## config.mk

```make
export PLATFORM = ihp-sg13g2
export DESIGN_NAME = pixel_cache
export DESIGN_NICKNAME = d
export VERILOG_FILES = /design/src/rtl/pixel_cache_pkg.sv /design/src/rtl/pixel_line_store.sv /design/src/rtl/pixel_cache.sv
export SDC_FILE = /design/constraint.sdc
export NUM_CORES = 1
export LEC_CHECK = 0
export BUFFER_PORTS_ARGS = -buffer_cell sg13g2_buf_2
export CAP_MARGIN = 20
export CORE_UTILIZATION = 60
export DETAILED_ROUTE_END_ITERATION = 8
export PLACE_DENSITY = 0.81
export SLEW_MARGIN = 30
export SYNTH_ARGS = -nofsm -noshare
export SYNTH_HDL_FRONTEND = slang
export SYNTH_SLANG_ARGS = --single-unit
```

## constraint.sdc

```tcl
create_clock -name clk -period 2 [get_ports clk]
set_clock_uncertainty 0.15 [all_clocks]
set_input_delay 0.2 -clock clk [delete_from_list [all_inputs] [get_ports clk]]
set_output_delay 0.2 -clock clk [all_outputs]
set_load 0.01 [all_outputs]
```

## src/rtl/pixel_cache_pkg.sv

```systemverilog
// Shared constants, FSM states and line layout for the pixel cache.
// Frame is 640x480 at 1 bit per pixel, packed 16 pixels per word.
package pixel_cache_pkg;

  localparam int unsigned FRAME_W       = 640;
  localparam int unsigned FRAME_H       = 480;
  localparam int unsigned WORD_PIX      = 16;
  localparam int unsigned WORDS_PER_ROW = 40;
  localparam int unsigned ADDR_W        = 15;

  typedef enum logic [2:0] {
    IDLE,
    LOOKUP,
    MISS_REQ,
    MISS_WAIT,
    RESPOND
  } state_e;

  typedef struct packed {
    logic                valid;
    logic [ADDR_W-1:0]   tag;
    logic [WORD_PIX-1:0] data;
  } line_t;

  // y*40 + x/16, built from shifts
  function automatic logic [ADDR_W-1:0] word_addr(
    input logic [9:0] px,
    input logic [9:0] py
  );
    logic [ADDR_W-1:0] yw;
    yw = ADDR_W'(py);
    return (yw << 5) + (yw << 3) + ADDR_W'(px[9:4]);
  endfunction

endpackage

```

## src/rtl/pixel_line_store.sv

```systemverilog
// Direct-mapped line storage: valid bits with async clear,
// tag/data arrays, and a registered read port.
module pixel_line_store
  import pixel_cache_pkg::*;
#(
  parameter int LINES = 8,
  localparam int IW = $clog2(LINES)
) (
  input  logic                clk,
  input  logic                rst_n,
  input  logic [IW-1:0]       idx,
  input  logic                rd_en,
  output line_t               rd_line,
  input  logic                wr_en,
  input  logic [ADDR_W-1:0]   wr_tag,
  input  logic [WORD_PIX-1:0] wr_data,
  input  logic                set_valid,
  input  logic                clr
);

  logic [LINES-1:0]    valid_q, valid_d;
  logic [ADDR_W-1:0]   tag_mem  [LINES];
  logic [WORD_PIX-1:0] data_mem [LINES];
  line_t               rd_q, rd_d;

  always_comb begin
    valid_d = valid_q;
    if (set_valid) valid_d[idx] = 1'b1;
    // a clear on the same edge wins over a fill
    if (clr) valid_d = '0;
    rd_d = rd_q;
    if (rd_en) rd_d = {valid_q[idx], tag_mem[idx], data_mem[idx]};
  end

  always_ff @(posedge clk or negedge rst_n) begin
    if (!rst_n) begin
      valid_q <= '0;
      rd_q    <= '0;
    end else begin
      valid_q <= valid_d;
      rd_q    <= rd_d;
    end
  end

  always_ff @(posedge clk) begin
    if (wr_en) begin
      tag_mem[idx]  <= wr_tag;
      data_mem[idx] <= wr_data;
    end
  end

  assign rd_line = rd_q;

endmodule

```

## src/rtl/pixel_cache.sv

```systemverilog
// Pixel-read responder: direct-mapped line cache in front of the
// packed 1-bit frame buffer; misses fetch one 16-pixel word.
module pixel_cache
  import pixel_cache_pkg::*;
#(
  parameter int LINES  = 8,
  parameter int MEM_AW = ADDR_W
) (
  input  logic                clk,
  input  logic                reset,
  input  logic [9:0]          x,
  input  logic [9:0]          y,
  input  logic                request,
  output logic                pixel,
  output logic                ready,
  input  logic                invalidate,
  output logic [MEM_AW-1:0]   mem_addr,
  output logic                mem_rd,
  input  logic [WORD_PIX-1:0] mem_rdata,
  input  logic                mem_rvalid
);

  localparam int IW = $clog2(LINES);

  state_e            state_q, state_d;
  logic              lk_q, lk_d;
  logic              inv_q, inv_d;
  logic [9:0]        x_q, x_d, y_q, y_d;
  logic [MEM_AW-1:0] addr_q, addr_d;
  logic [MEM_AW-1:0] mem_addr_q, mem_addr_d;
  logic              pixel_q, pixel_d;
  logic              ready_q, ready_d;
  logic              mem_rd_q, mem_rd_d;

  line_t             rd_line;
  logic [ADDR_W-1:0] tag;
  logic              rd_en, wr_en, set_v;
  logic              oor, hit, accept;

  assign tag    = ADDR_W'(addr_q >> IW);
  assign oor    = (x_q >= 10'(FRAME_W)) || (y_q >= 10'(FRAME_H));
  assign hit    = rd_line.valid && (rd_line.tag == tag)
               && !inv_q && !invalidate;
  assign accept = request
               && (state_q == IDLE || state_q == RESPOND);

  pixel_line_store #(.LINES(LINES)) u_store (
    .clk       (clk),
    .rst_n     (reset),
    .idx       (addr_q[IW-1:0]),
    .rd_en     (rd_en),
    .rd_line   (rd_line),
    .wr_en     (wr_en),
    .wr_tag    (tag),
    .wr_data   (mem_rdata),
    .set_valid (set_v),
    .clr       (invalidate)
  );

  always_comb begin
    state_d    = state_q;
    lk_d       = lk_q;
    inv_d      = inv_q;
    x_d        = x_q;
    y_d        = y_q;
    addr_d     = addr_q;
    mem_addr_d = mem_addr_q;
    pixel_d    = 1'b0;
    ready_d    = 1'b0;
    mem_rd_d   = 1'b0;
    rd_en      = 1'b0;
    wr_en      = 1'b0;
    set_v      = 1'b0;
    unique case (state_q)
      IDLE: ;
      LOOKUP: begin
        inv_d = inv_q | invalidate;
        if (!lk_q) begin
          rd_en = 1'b1;
          lk_d  = 1'b1;
        end else if (oor) begin
          ready_d = 1'b1;
          state_d = RESPOND;
        end else if (hit) begin
          pixel_d = rd_line.data[x_q[3:0]];
          ready_d = 1'b1;
          state_d = RESPOND;
        end else begin
          mem_rd_d   = 1'b1;
          mem_addr_d = addr_q;
          state_d    = MISS_REQ;
        end
      end
      MISS_REQ: begin
        inv_d   = inv_q | invalidate;
        state_d = MISS_WAIT;
      end
      MISS_WAIT: begin
        inv_d = inv_q | invalidate;
        if (mem_rvalid) begin
          wr_en   = 1'b1;
          // an invalidate seen mid-fetch leaves the line invalid
          set_v   = !inv_q;
          pixel_d = mem_rdata[x_q[3:0]];
          ready_d = 1'b1;
          state_d = RESPOND;
        end
      end
      RESPOND: state_d = IDLE;
      default: state_d = IDLE;
    endcase
    if (accept) begin
      x_d     = x;
      y_d     = y;
      addr_d  = MEM_AW'(word_addr(x, y));
      lk_d    = 1'b0;
      inv_d   = 1'b0;
      state_d = LOOKUP;
    end
  end

  always_ff @(posedge clk or negedge reset) begin
    if (!reset) begin
      state_q    <= IDLE;
      lk_q       <= 1'b0;
      inv_q      <= 1'b0;
      x_q        <= '0;
      y_q        <= '0;
      addr_q     <= '0;
      mem_addr_q <= '0;
      pixel_q    <= 1'b0;
      ready_q    <= 1'b0;
      mem_rd_q   <= 1'b0;
    end else begin
      state_q    <= state_d;
      lk_q       <= lk_d;
      inv_q      <= inv_d;
      x_q        <= x_d;
      y_q        <= y_d;
      addr_q     <= addr_d;
      mem_addr_q <= mem_addr_d;
      pixel_q    <= pixel_d;
      ready_q    <= ready_d;
      mem_rd_q   <= mem_rd_d;
    end
  end

  assign pixel    = pixel_q;
  assign ready    = ready_q;
  assign mem_rd   = mem_rd_q;
  assign mem_addr = mem_addr_q;

endmodule

```

==> flow_metrics.py, run 1 <==
metrics = {
    "synth": {
        "yosys-top-cells-count": "sg13g2_dfrbpq_1 (311), sg13g2_mux2_1 (280), sg13g2_a22oi_1 (124)",
        "ys_types": 31,
        "yosysTopAreaCell": "sg13g2_dfrbpq_1",
        "synth_top_area_frac": 0.583,
        "synth-seq-cells": 311,
        "syn_inst": 1164,
        "synth-seq-area-share": 0.583,
        "post-synth-top-count-cell": "sg13g2_dfrbpq_1",
        "yosysWarnings": 1,
        "post_synth_instance_area_mm2": 0.0262,
        "synth.area.top_cells": "sg13g2_dfrbpq_1 (58%), sg13g2_mux2_1 (19%), sg13g2_a22oi_1 (5.1%)",
        "postSynthAreaPerCell_um2": 22.5,
        "synth-main-ff-cell": "sg13g2_dfrbpq_1",
    },
    "global_routing": {
        "global_route_wire_length_before_repair_um": 75400,
        "number_of_global_route_vias_before_repair": 10552,
        "grt_start_max_net_pins": 9,
        "antenna_found_initial": 0,
        "grt_use_total": 0.109,
        "grt-ovfl-total": 0,
    },
    "power_and_ir_drop": {
        "p_int_mw": 17.0,
        "switching_power_mw": 4.63,
        "netSwitchingFraction": 0.214,
        "power.density_cell_area_mw_per_mm2": 703,
        "vdd_ir_drop_max_mv": 8.64,
        "combinationalPowerShare": 0.182,
        "power.share.sequential": 0.589,
        "cellLeakagePower_nw": 960,
        "clockPowerShare": 0.229,
    },
    "cts": {
        "clk_latency_ns": 0.31,
        "cts.clk_slew.worst_paths_ns": 0.03,
        "max-clock-path-buffers": 3,
        "cts_made_buffers": 48,
        "htree_levels": 3,
        "clock-sinks": 311,
        "cts_tree": "done",
        "cts.root.buffer_cell": "sg13g2_buf_8",
        "cts_post_setup_buffers_inserted": 0,
    },
    "sta": {
        "layout_min_cycle_time_ns": 1.88,
        "max_clock_freq_mhz": 531,
        "slew_headroom": 0.837,
        "timing_worst_slew_pin_value_ns": 0.408,
        "rsz0062_at_grt": "no",
        "total_negative_slack_for_setup_checks_ns": 0,
        "worst_hold_slack_ns": 0.0343,
        "setup_viol": 0,
        "finalMaxSlewViolations": 0,
        "drv_fanout": 0,
        "fin_crit_sh": 0.942,
        "final_hold_viol_count": 0,
    },
    "placement": {
        "port_buffers": 58,
        "post-dp-hpwl_um": 36300,
        "gp_congestion": 0.468,
    },
    "floorplanning": {
        "start_util": 0.615,
        "floorplan.die.height_um": 244,
        "total_number_of_placement_rows": 54,
        "placeableCoreArea_mm2": 0.0425,
        "pin_count": 59,
        "die_area_mm2": 0.0594,
        "n_tap_cell": 0,
        "die_w_um": 244,
    },
    "drt": {
        "routedWlPerCell_um": 31.7,
        "route.vias.total": 9779,
        "postRouteWirelength_um": 49000,
        "drt_iter0_drc": 578,
        "first_pass_iters": 5,
        "post_drt_via_cell_ratio": 6.32,
        "route.antenna.remaining_nets": 0,
        "drc": 0,
    },
    "run_status": {
        "status": "finished clean",
    },
    "critical_path": {
        "worstPathRequired_ns": 2.03,
        "setup.worst_path.class": "flop to flop",
        "cp_capture_type": "flop",
        "crit_arrival_ns": 1.92,
        "critical_path.startpoint_type": "flop",
        "worstPathMaxFanout": 8,
    },
    "final_layout": {
        "antenna-diode-count": 0,
        "fillers": 1701,
        "nets": 1588,
        "multi_input_gate_area_in_the_final_layout_mm2": 0.00977,
        "layout-drive-gt1-share": 0.0911,
        "flow.area_growth_from_synthesis_pct": 17.8,
        "register_area_mm2": 0.0152,
    },
    "job": {
        "maxCapViolCount": 0,
    },
    "worst_hold_path": {
        "hp-class": "input pin to flop",
    },
}
-- power by group through the flow --
stage | logic (mW) | registers, mW | clock network, mW
4_1_cts | 3.91 | 12.8 | 4.97
6_report | 3.94 | 12.8 | 4.96
3_3_place_gp | 3.76 | 12.7 | 0
5_1_grt | 4.26 | 12.9 | 5.18
3_5_place_dp | 3.85 | 12.8 | 0
2_1_floorplan | 2.88 | 12.4 | 0
-- cell families (layout without fill, tap and decap cells) --
group / after synthesis / in the layout / share of synthesized area
xor+xnor: 38 / 38 / 0.0211
compound gates: 211 / 211 / 0.0843
simple gates: 174 / 174 / 0.0591
buf+inv: 139 / 299 / 0.0436
mux: 290 / 290 / 0.209
other cells: 1 / 224 / 0.000278
flops: 311 / 311 / 0.583
-- cell type report --
class / count / share of cell area
clock buffers: 49 / 0.0658
clock inverters: 1 / 0.000177
inverters: 14 / 0.00247
multi-input cells: 713 / 0.317
flip-flops and latches: 311 / 0.495
tie cells: 224 / 0.0528
repair buffers: 235 / 0.0670
-- registers in the layout, summed over array words and instances (netlist names) --
signal / cells
mem_rd: 1
x_q: 10
ready: 1
state_q: 3
u_store.rd_line: 29
lk_q: 1
mem_addr: 15
addr_q: 12
inv_q: 1
u_store.valid_q: 8
u_store.tag_mem: 96
u_store.data_mem: 128
y_q: 5
pixel: 1
-- worst paths after layout --
check | start | end | slack (ns) | depth (start not counted)
min | mem_rvalid | state_q[1]$_DFFE_PN0P_ | 0.03 | 4
max | state_q[2]$_DFFE_PN0P_ | u_store.data_mem[7][10]$_DFFE_PP_ | 0.12 | 6
max in group asynchronous | reset | u_store.rd_line[7]$_DFFE_PN0P_ | 0.80 | 4
max reg2reg | state_q[2]$_DFFE_PN0P_ | u_store.data_mem[7][10]$_DFFE_PP_ | 0.12 | 6
min reg2reg | u_store.valid_q[5]$_DFFE_PN0P_ | u_store.valid_q[5]$_DFFE_PN0P_ | 0.13 | 2
min in group asynchronous | reset | mem_rd$_DFF_PN0_ | 0.36 | 2
-- critical path, stage by stage, from the launching register on --
cell	delay, ns
sg13g2_dfrbpq_1	0.20
sg13g2_inv_1	0.10
sg13g2_nand4_1	0.38
sg13g2_nor2b_1	0.28
sg13g2_buf_2	0.22
sg13g2_buf_2	0.23
sg13g2_mux2_1	0.21
-- per-stage QoR --
| step | utilization | setup WS [ns] | power (mW) | instances | cell area, µm² |
|---|---|---|---|---|---|
| after global routing | 0.724 | 0.0788 | 22.4 | 1547 | 30800 |
| after global placement | 0.672 | 0.276 | 16.5 | 1484 | 28600 |
| after detailed placement | 0.672 | 0.212 | 16.7 | 1484 | 28600 |
| final | 0.724 | 0.115 | 21.7 | 1547 | 30800 |
| after floorplan | - | 0.475 | 15.2 | 1387 | 27800 |
| after CTS | 0.724 | 0.193 | 21.6 | 1547 | 30800 |
-- what timing repair did --
item	in CTS	in global routing
resized for setup	0	0
hold buffers	13	0
endpoints found under the hold margin	20	0
-- per-layer routing --
metal | wire [µm] | share of wire | vias to the layer above | global-route usage
Metal5 | 0 | 0 | - | 0
Metal4 | 824 | 0.017 | 0 | 0.000147
Metal3 | 22400 | 0.46 | 157 | 0.181
Metal2 | 25800 | 0.53 | 4579 | 0.261
Metal1 | - | - | 5043 | -
-- cell usage in the layout, fill, tap and decap left out --
cell type / netlist / final
sg13g2_a21o_1: 3 / 3
sg13g2_a21oi_1: 22 / 22
sg13g2_a221oi_1: 11 / 11
sg13g2_a22oi_1: 124 / 124
sg13g2_and2_1: 6 / 6
sg13g2_and3_1: 2 / 2
sg13g2_buf_1: 91 / 130
sg13g2_buf_16: 1 / 40
sg13g2_buf_2: 27 / 85
sg13g2_buf_4: 3 / 3
sg13g2_buf_8: 3 / 13
sg13g2_dfrbpq_1: 311 / 311
sg13g2_dlygate4sd3_1: 0 / 13
sg13g2_inv_1: 14 / 15
sg13g2_mux2_1: 280 / 280
sg13g2_mux4_1: 10 / 10
sg13g2_nand2_1: 39 / 39
sg13g2_nand2b_1: 6 / 6
sg13g2_nand3_1: 15 / 15
sg13g2_nand3b_1: 2 / 2
sg13g2_nand4_1: 33 / 33
sg13g2_nor2_1: 31 / 31
sg13g2_nor2b_1: 20 / 20
sg13g2_nor3_1: 10 / 10
sg13g2_nor4_1: 3 / 3
sg13g2_o21ai_1: 51 / 51
sg13g2_or2_1: 4 / 4
sg13g2_or3_1: 2 / 2
sg13g2_or4_1: 1 / 1
sg13g2_tiehi: 1 / 224
sg13g2_xnor2_1: 31 / 31
sg13g2_xor2_1: 7 / 7
Note: power is estimated with default switching activity, not from simulation.
==> run 2: changes to the inputs <==
--- a/config.mk
+++ b/config.mk
@@ -6,10 +6,10 @@
 export NUM_CORES = 1
 export LEC_CHECK = 0
 export BUFFER_PORTS_ARGS = -buffer_cell sg13g2_buf_2
-export CAP_MARGIN = 20
+export CORE_ASPECT_RATIO = 0.7
 export CORE_UTILIZATION = 60
 export DETAILED_ROUTE_END_ITERATION = 8
-export PLACE_DENSITY = 0.81
+export PLACE_DENSITY_LB_ADDON = 0.2
 export SLEW_MARGIN = 30
 export SYNTH_ARGS = -nofsm -noshare
 export SYNTH_HDL_FRONTEND = slang
==> flow_metrics.py, run 2 (same netlist as run 1, synthesis figures left out) <==
metrics = {
    "run_status": {
        "status": "finished clean",
    },
    "final_layout": {
        "multi_input_gate_area_in_the_final_layout_mm2": 0.00977,
        "final_core_utilization": 0.727,
        "largest_register_ff_count": 128,
        "mostFrequentLayoutCell": "sg13g2_dfrbpq_1",
        "antenna-diode-count": 0,
        "layout-drive-gt1-share": 0.0966,
        "instances_no_fill": 1552,
        "regMostFlops": "u_store.data_mem",
        "register_area_mm2": 0.0152,
        "nets": 1593,
        "flow.area_growth_from_synthesis_pct": 17.9,
        "most-common-layout-cells": "sg13g2_dfrbpq_1 (311), sg13g2_mux2_1 (280), sg13g2_tiehi (224), sg13g2_buf_1 (128), sg13g2_a22oi_1 (124)",
        "fillers": 1711,
    },
    "global_routing": {
        "global_route_wire_length_before_repair_um": 77700,
        "antenna_found_initial": 0,
        "grt_use_total": 0.111,
        "number_of_global_route_vias_before_repair": 10686,
        "grt_start_max_net_pins": 9,
        "grt-ovfl-total": 0,
    },
    "floorplanning": {
        "placeableCoreArea_mm2": 0.0424,
        "floorplan.die.height_um": 210,
        "n_tap_cell": 0,
        "total_number_of_placement_rows": 45,
        "die_area_mm2": 0.0597,
        "die_w_um": 285,
        "start_util": 0.617,
        "pin_count": 59,
    },
    "cts": {
        "cts_tree": "done",
        "htree_levels": 3,
        "cts.clk_slew.worst_paths_ns": 0.03,
        "clk_latency_ns": 0.31,
        "cts_repair_resize_count": 0,
        "cts.root.buffer_cell": "sg13g2_buf_8",
        "cts_made_buffers": 48,
        "clock-sinks": 311,
        "max-clock-path-buffers": 3,
    },
    "placement": {
        "port_buffers": 58,
        "detailedPlace.worstSlack_ns": 0.186,
        "gp_congestion": 0.460,
        "cell_count_post_placement": 1491,
        "post-dp-hpwl_um": 37700,
    },
    "worst_hold_path": {
        "worstHoldStart": "mem_rvalid",
        "min_path_cells": 4,
        "hp-class": "input pin to flop",
        "min_to": "state_q[1]$_DFFE_PN0P_",
    },
    "sta": {
        "final_hold_viol_count": 0,
        "rsz0062_at_grt": "no",
        "finalMaxSlewViolations": 0,
        "layout_min_cycle_time_ns": 1.91,
        "total_negative_slack_for_setup_checks_ns": 0,
        "setup_ws_ns": 0.0898,
        "setup_viol": 0,
        "slew_headroom": 0.858,
        "fin_crit_sh": 0.955,
        "drv_fanout": 0,
        "timing_worst_slew_pin_value_ns": 0.356,
        "max_clock_freq_mhz": 524,
    },
    "drt": {
        "route.vias.total": 9896,
        "first_pass_iters": 4,
        "post_drt_via_cell_ratio": 6.38,
        "drc": 0,
        "postRouteWirelength_um": 51300,
        "routedWlPerCell_um": 33.1,
        "drt_iter0_drc": 471,
        "route.antenna.remaining_nets": 0,
    },
    "power_and_ir_drop": {
        "cellLeakagePower_nw": 947,
        "vdd_ir_drop_max_mv": 13.9,
        "power.density_cell_area_mw_per_mm2": 706,
        "fin_total_pwr_mw": 21.8,
    },
    "critical_path": {
        "r2r_slack_ns": 0.27,
        "worstPathRequired_ns": 2.03,
        "cp_capture_type": "flop",
        "r2r-start": "x_q[5]$_DFFE_PN0P_",
        "crit_arrival_ns": 1.94,
        "critical_path.startpoint_type": "input pin",
        "reg2reg_to": "u_store.rd_line[22]$_DFFE_PN0P_",
        "worstPathMaxFanout": 6,
        "worst_r2r_path_depth": 7,
        "cp-startpoint": "x[9]",
        "setup.worst_path.class": "input pin to flop",
    },
    "job": {
        "maxCapViolCount": 0,
    },
}
## run 2: through the flow
stage | instance area, µm² | hold slack, ns
6_report | 30800 | 0.0513
4_1_cts | 30800 | 0.0218
3_3_place_gp | 28600 | 0.121
5_1_grt | 30800 | 0.0413
3_5_place_dp | 28600 | 0.130
2_1_floorplan | 27800 | 0.104
## run 2: worst max-delay path, stage by stage
cell and delay (ns):
sg13g2_dlygate4sd3_1 0.36, sg13g2_buf_2 0.11, sg13g2_buf_1 0.12, sg13g2_or2_1 0.16
sg13g2_and2_1 0.09, sg13g2_a221oi_1 0.19, sg13g2_o21ai_1 0.12, sg13g2_buf_1 0.13
sg13g2_a221oi_1 0.21, sg13g2_xnor2_1 0.14, sg13g2_o21ai_1 0.09
## run 2: repair_timing
item	in CTS	in global routing
hold buffers	11	0
endpoints found under the setup margin	0	0
hold endpoints to repair	13	0
setup buffers	0	0
## run 2: worst max path at each step
stage,depth (start not counted),end
2_1_floorplan,8,addr_q[10]$_DFFE_PN0P_
3_3_place_gp,9,addr_q[14]$_DFFE_PN0P_
3_5_place_dp,10,addr_q[14]$_DFFE_PN0P_
4_1_cts,10,addr_q[14]$_DFFE_PN0P_
5_1_grt,10,addr_q[14]$_DFFE_PN0P_
6_report,11,addr_q[12]$_DFFE_PN0P_
## run 2: where the power goes
| part | total (mW) | switching [mW] | internal (mW) |
|---|---|---|---|
| sequential | 12.7 | 1.00 | 11.7 |
| combinational | 4.01 | 1.94 | 2.07 |
| clock | 4.99 | 1.77 | 3.23 |
## run 2: layout make-up
cell class	count	area share
multi-input combinational	713	0.317
sequential	311	0.494
inverter	14	0.00247
tie	224	0.0527
timing repair buffer	240	0.0676
clock buffer	49	0.0658
clock inverter	1	0.000177
## run 2: routing by layer
layer	wire length, µm	vias to the layer above	global-route usage
Metal1	-	5041	-
Metal5	36	-	0
Metal4	1110	2	0.000501
Metal3	25200	175	0.201
Metal2	24900	4678	0.248
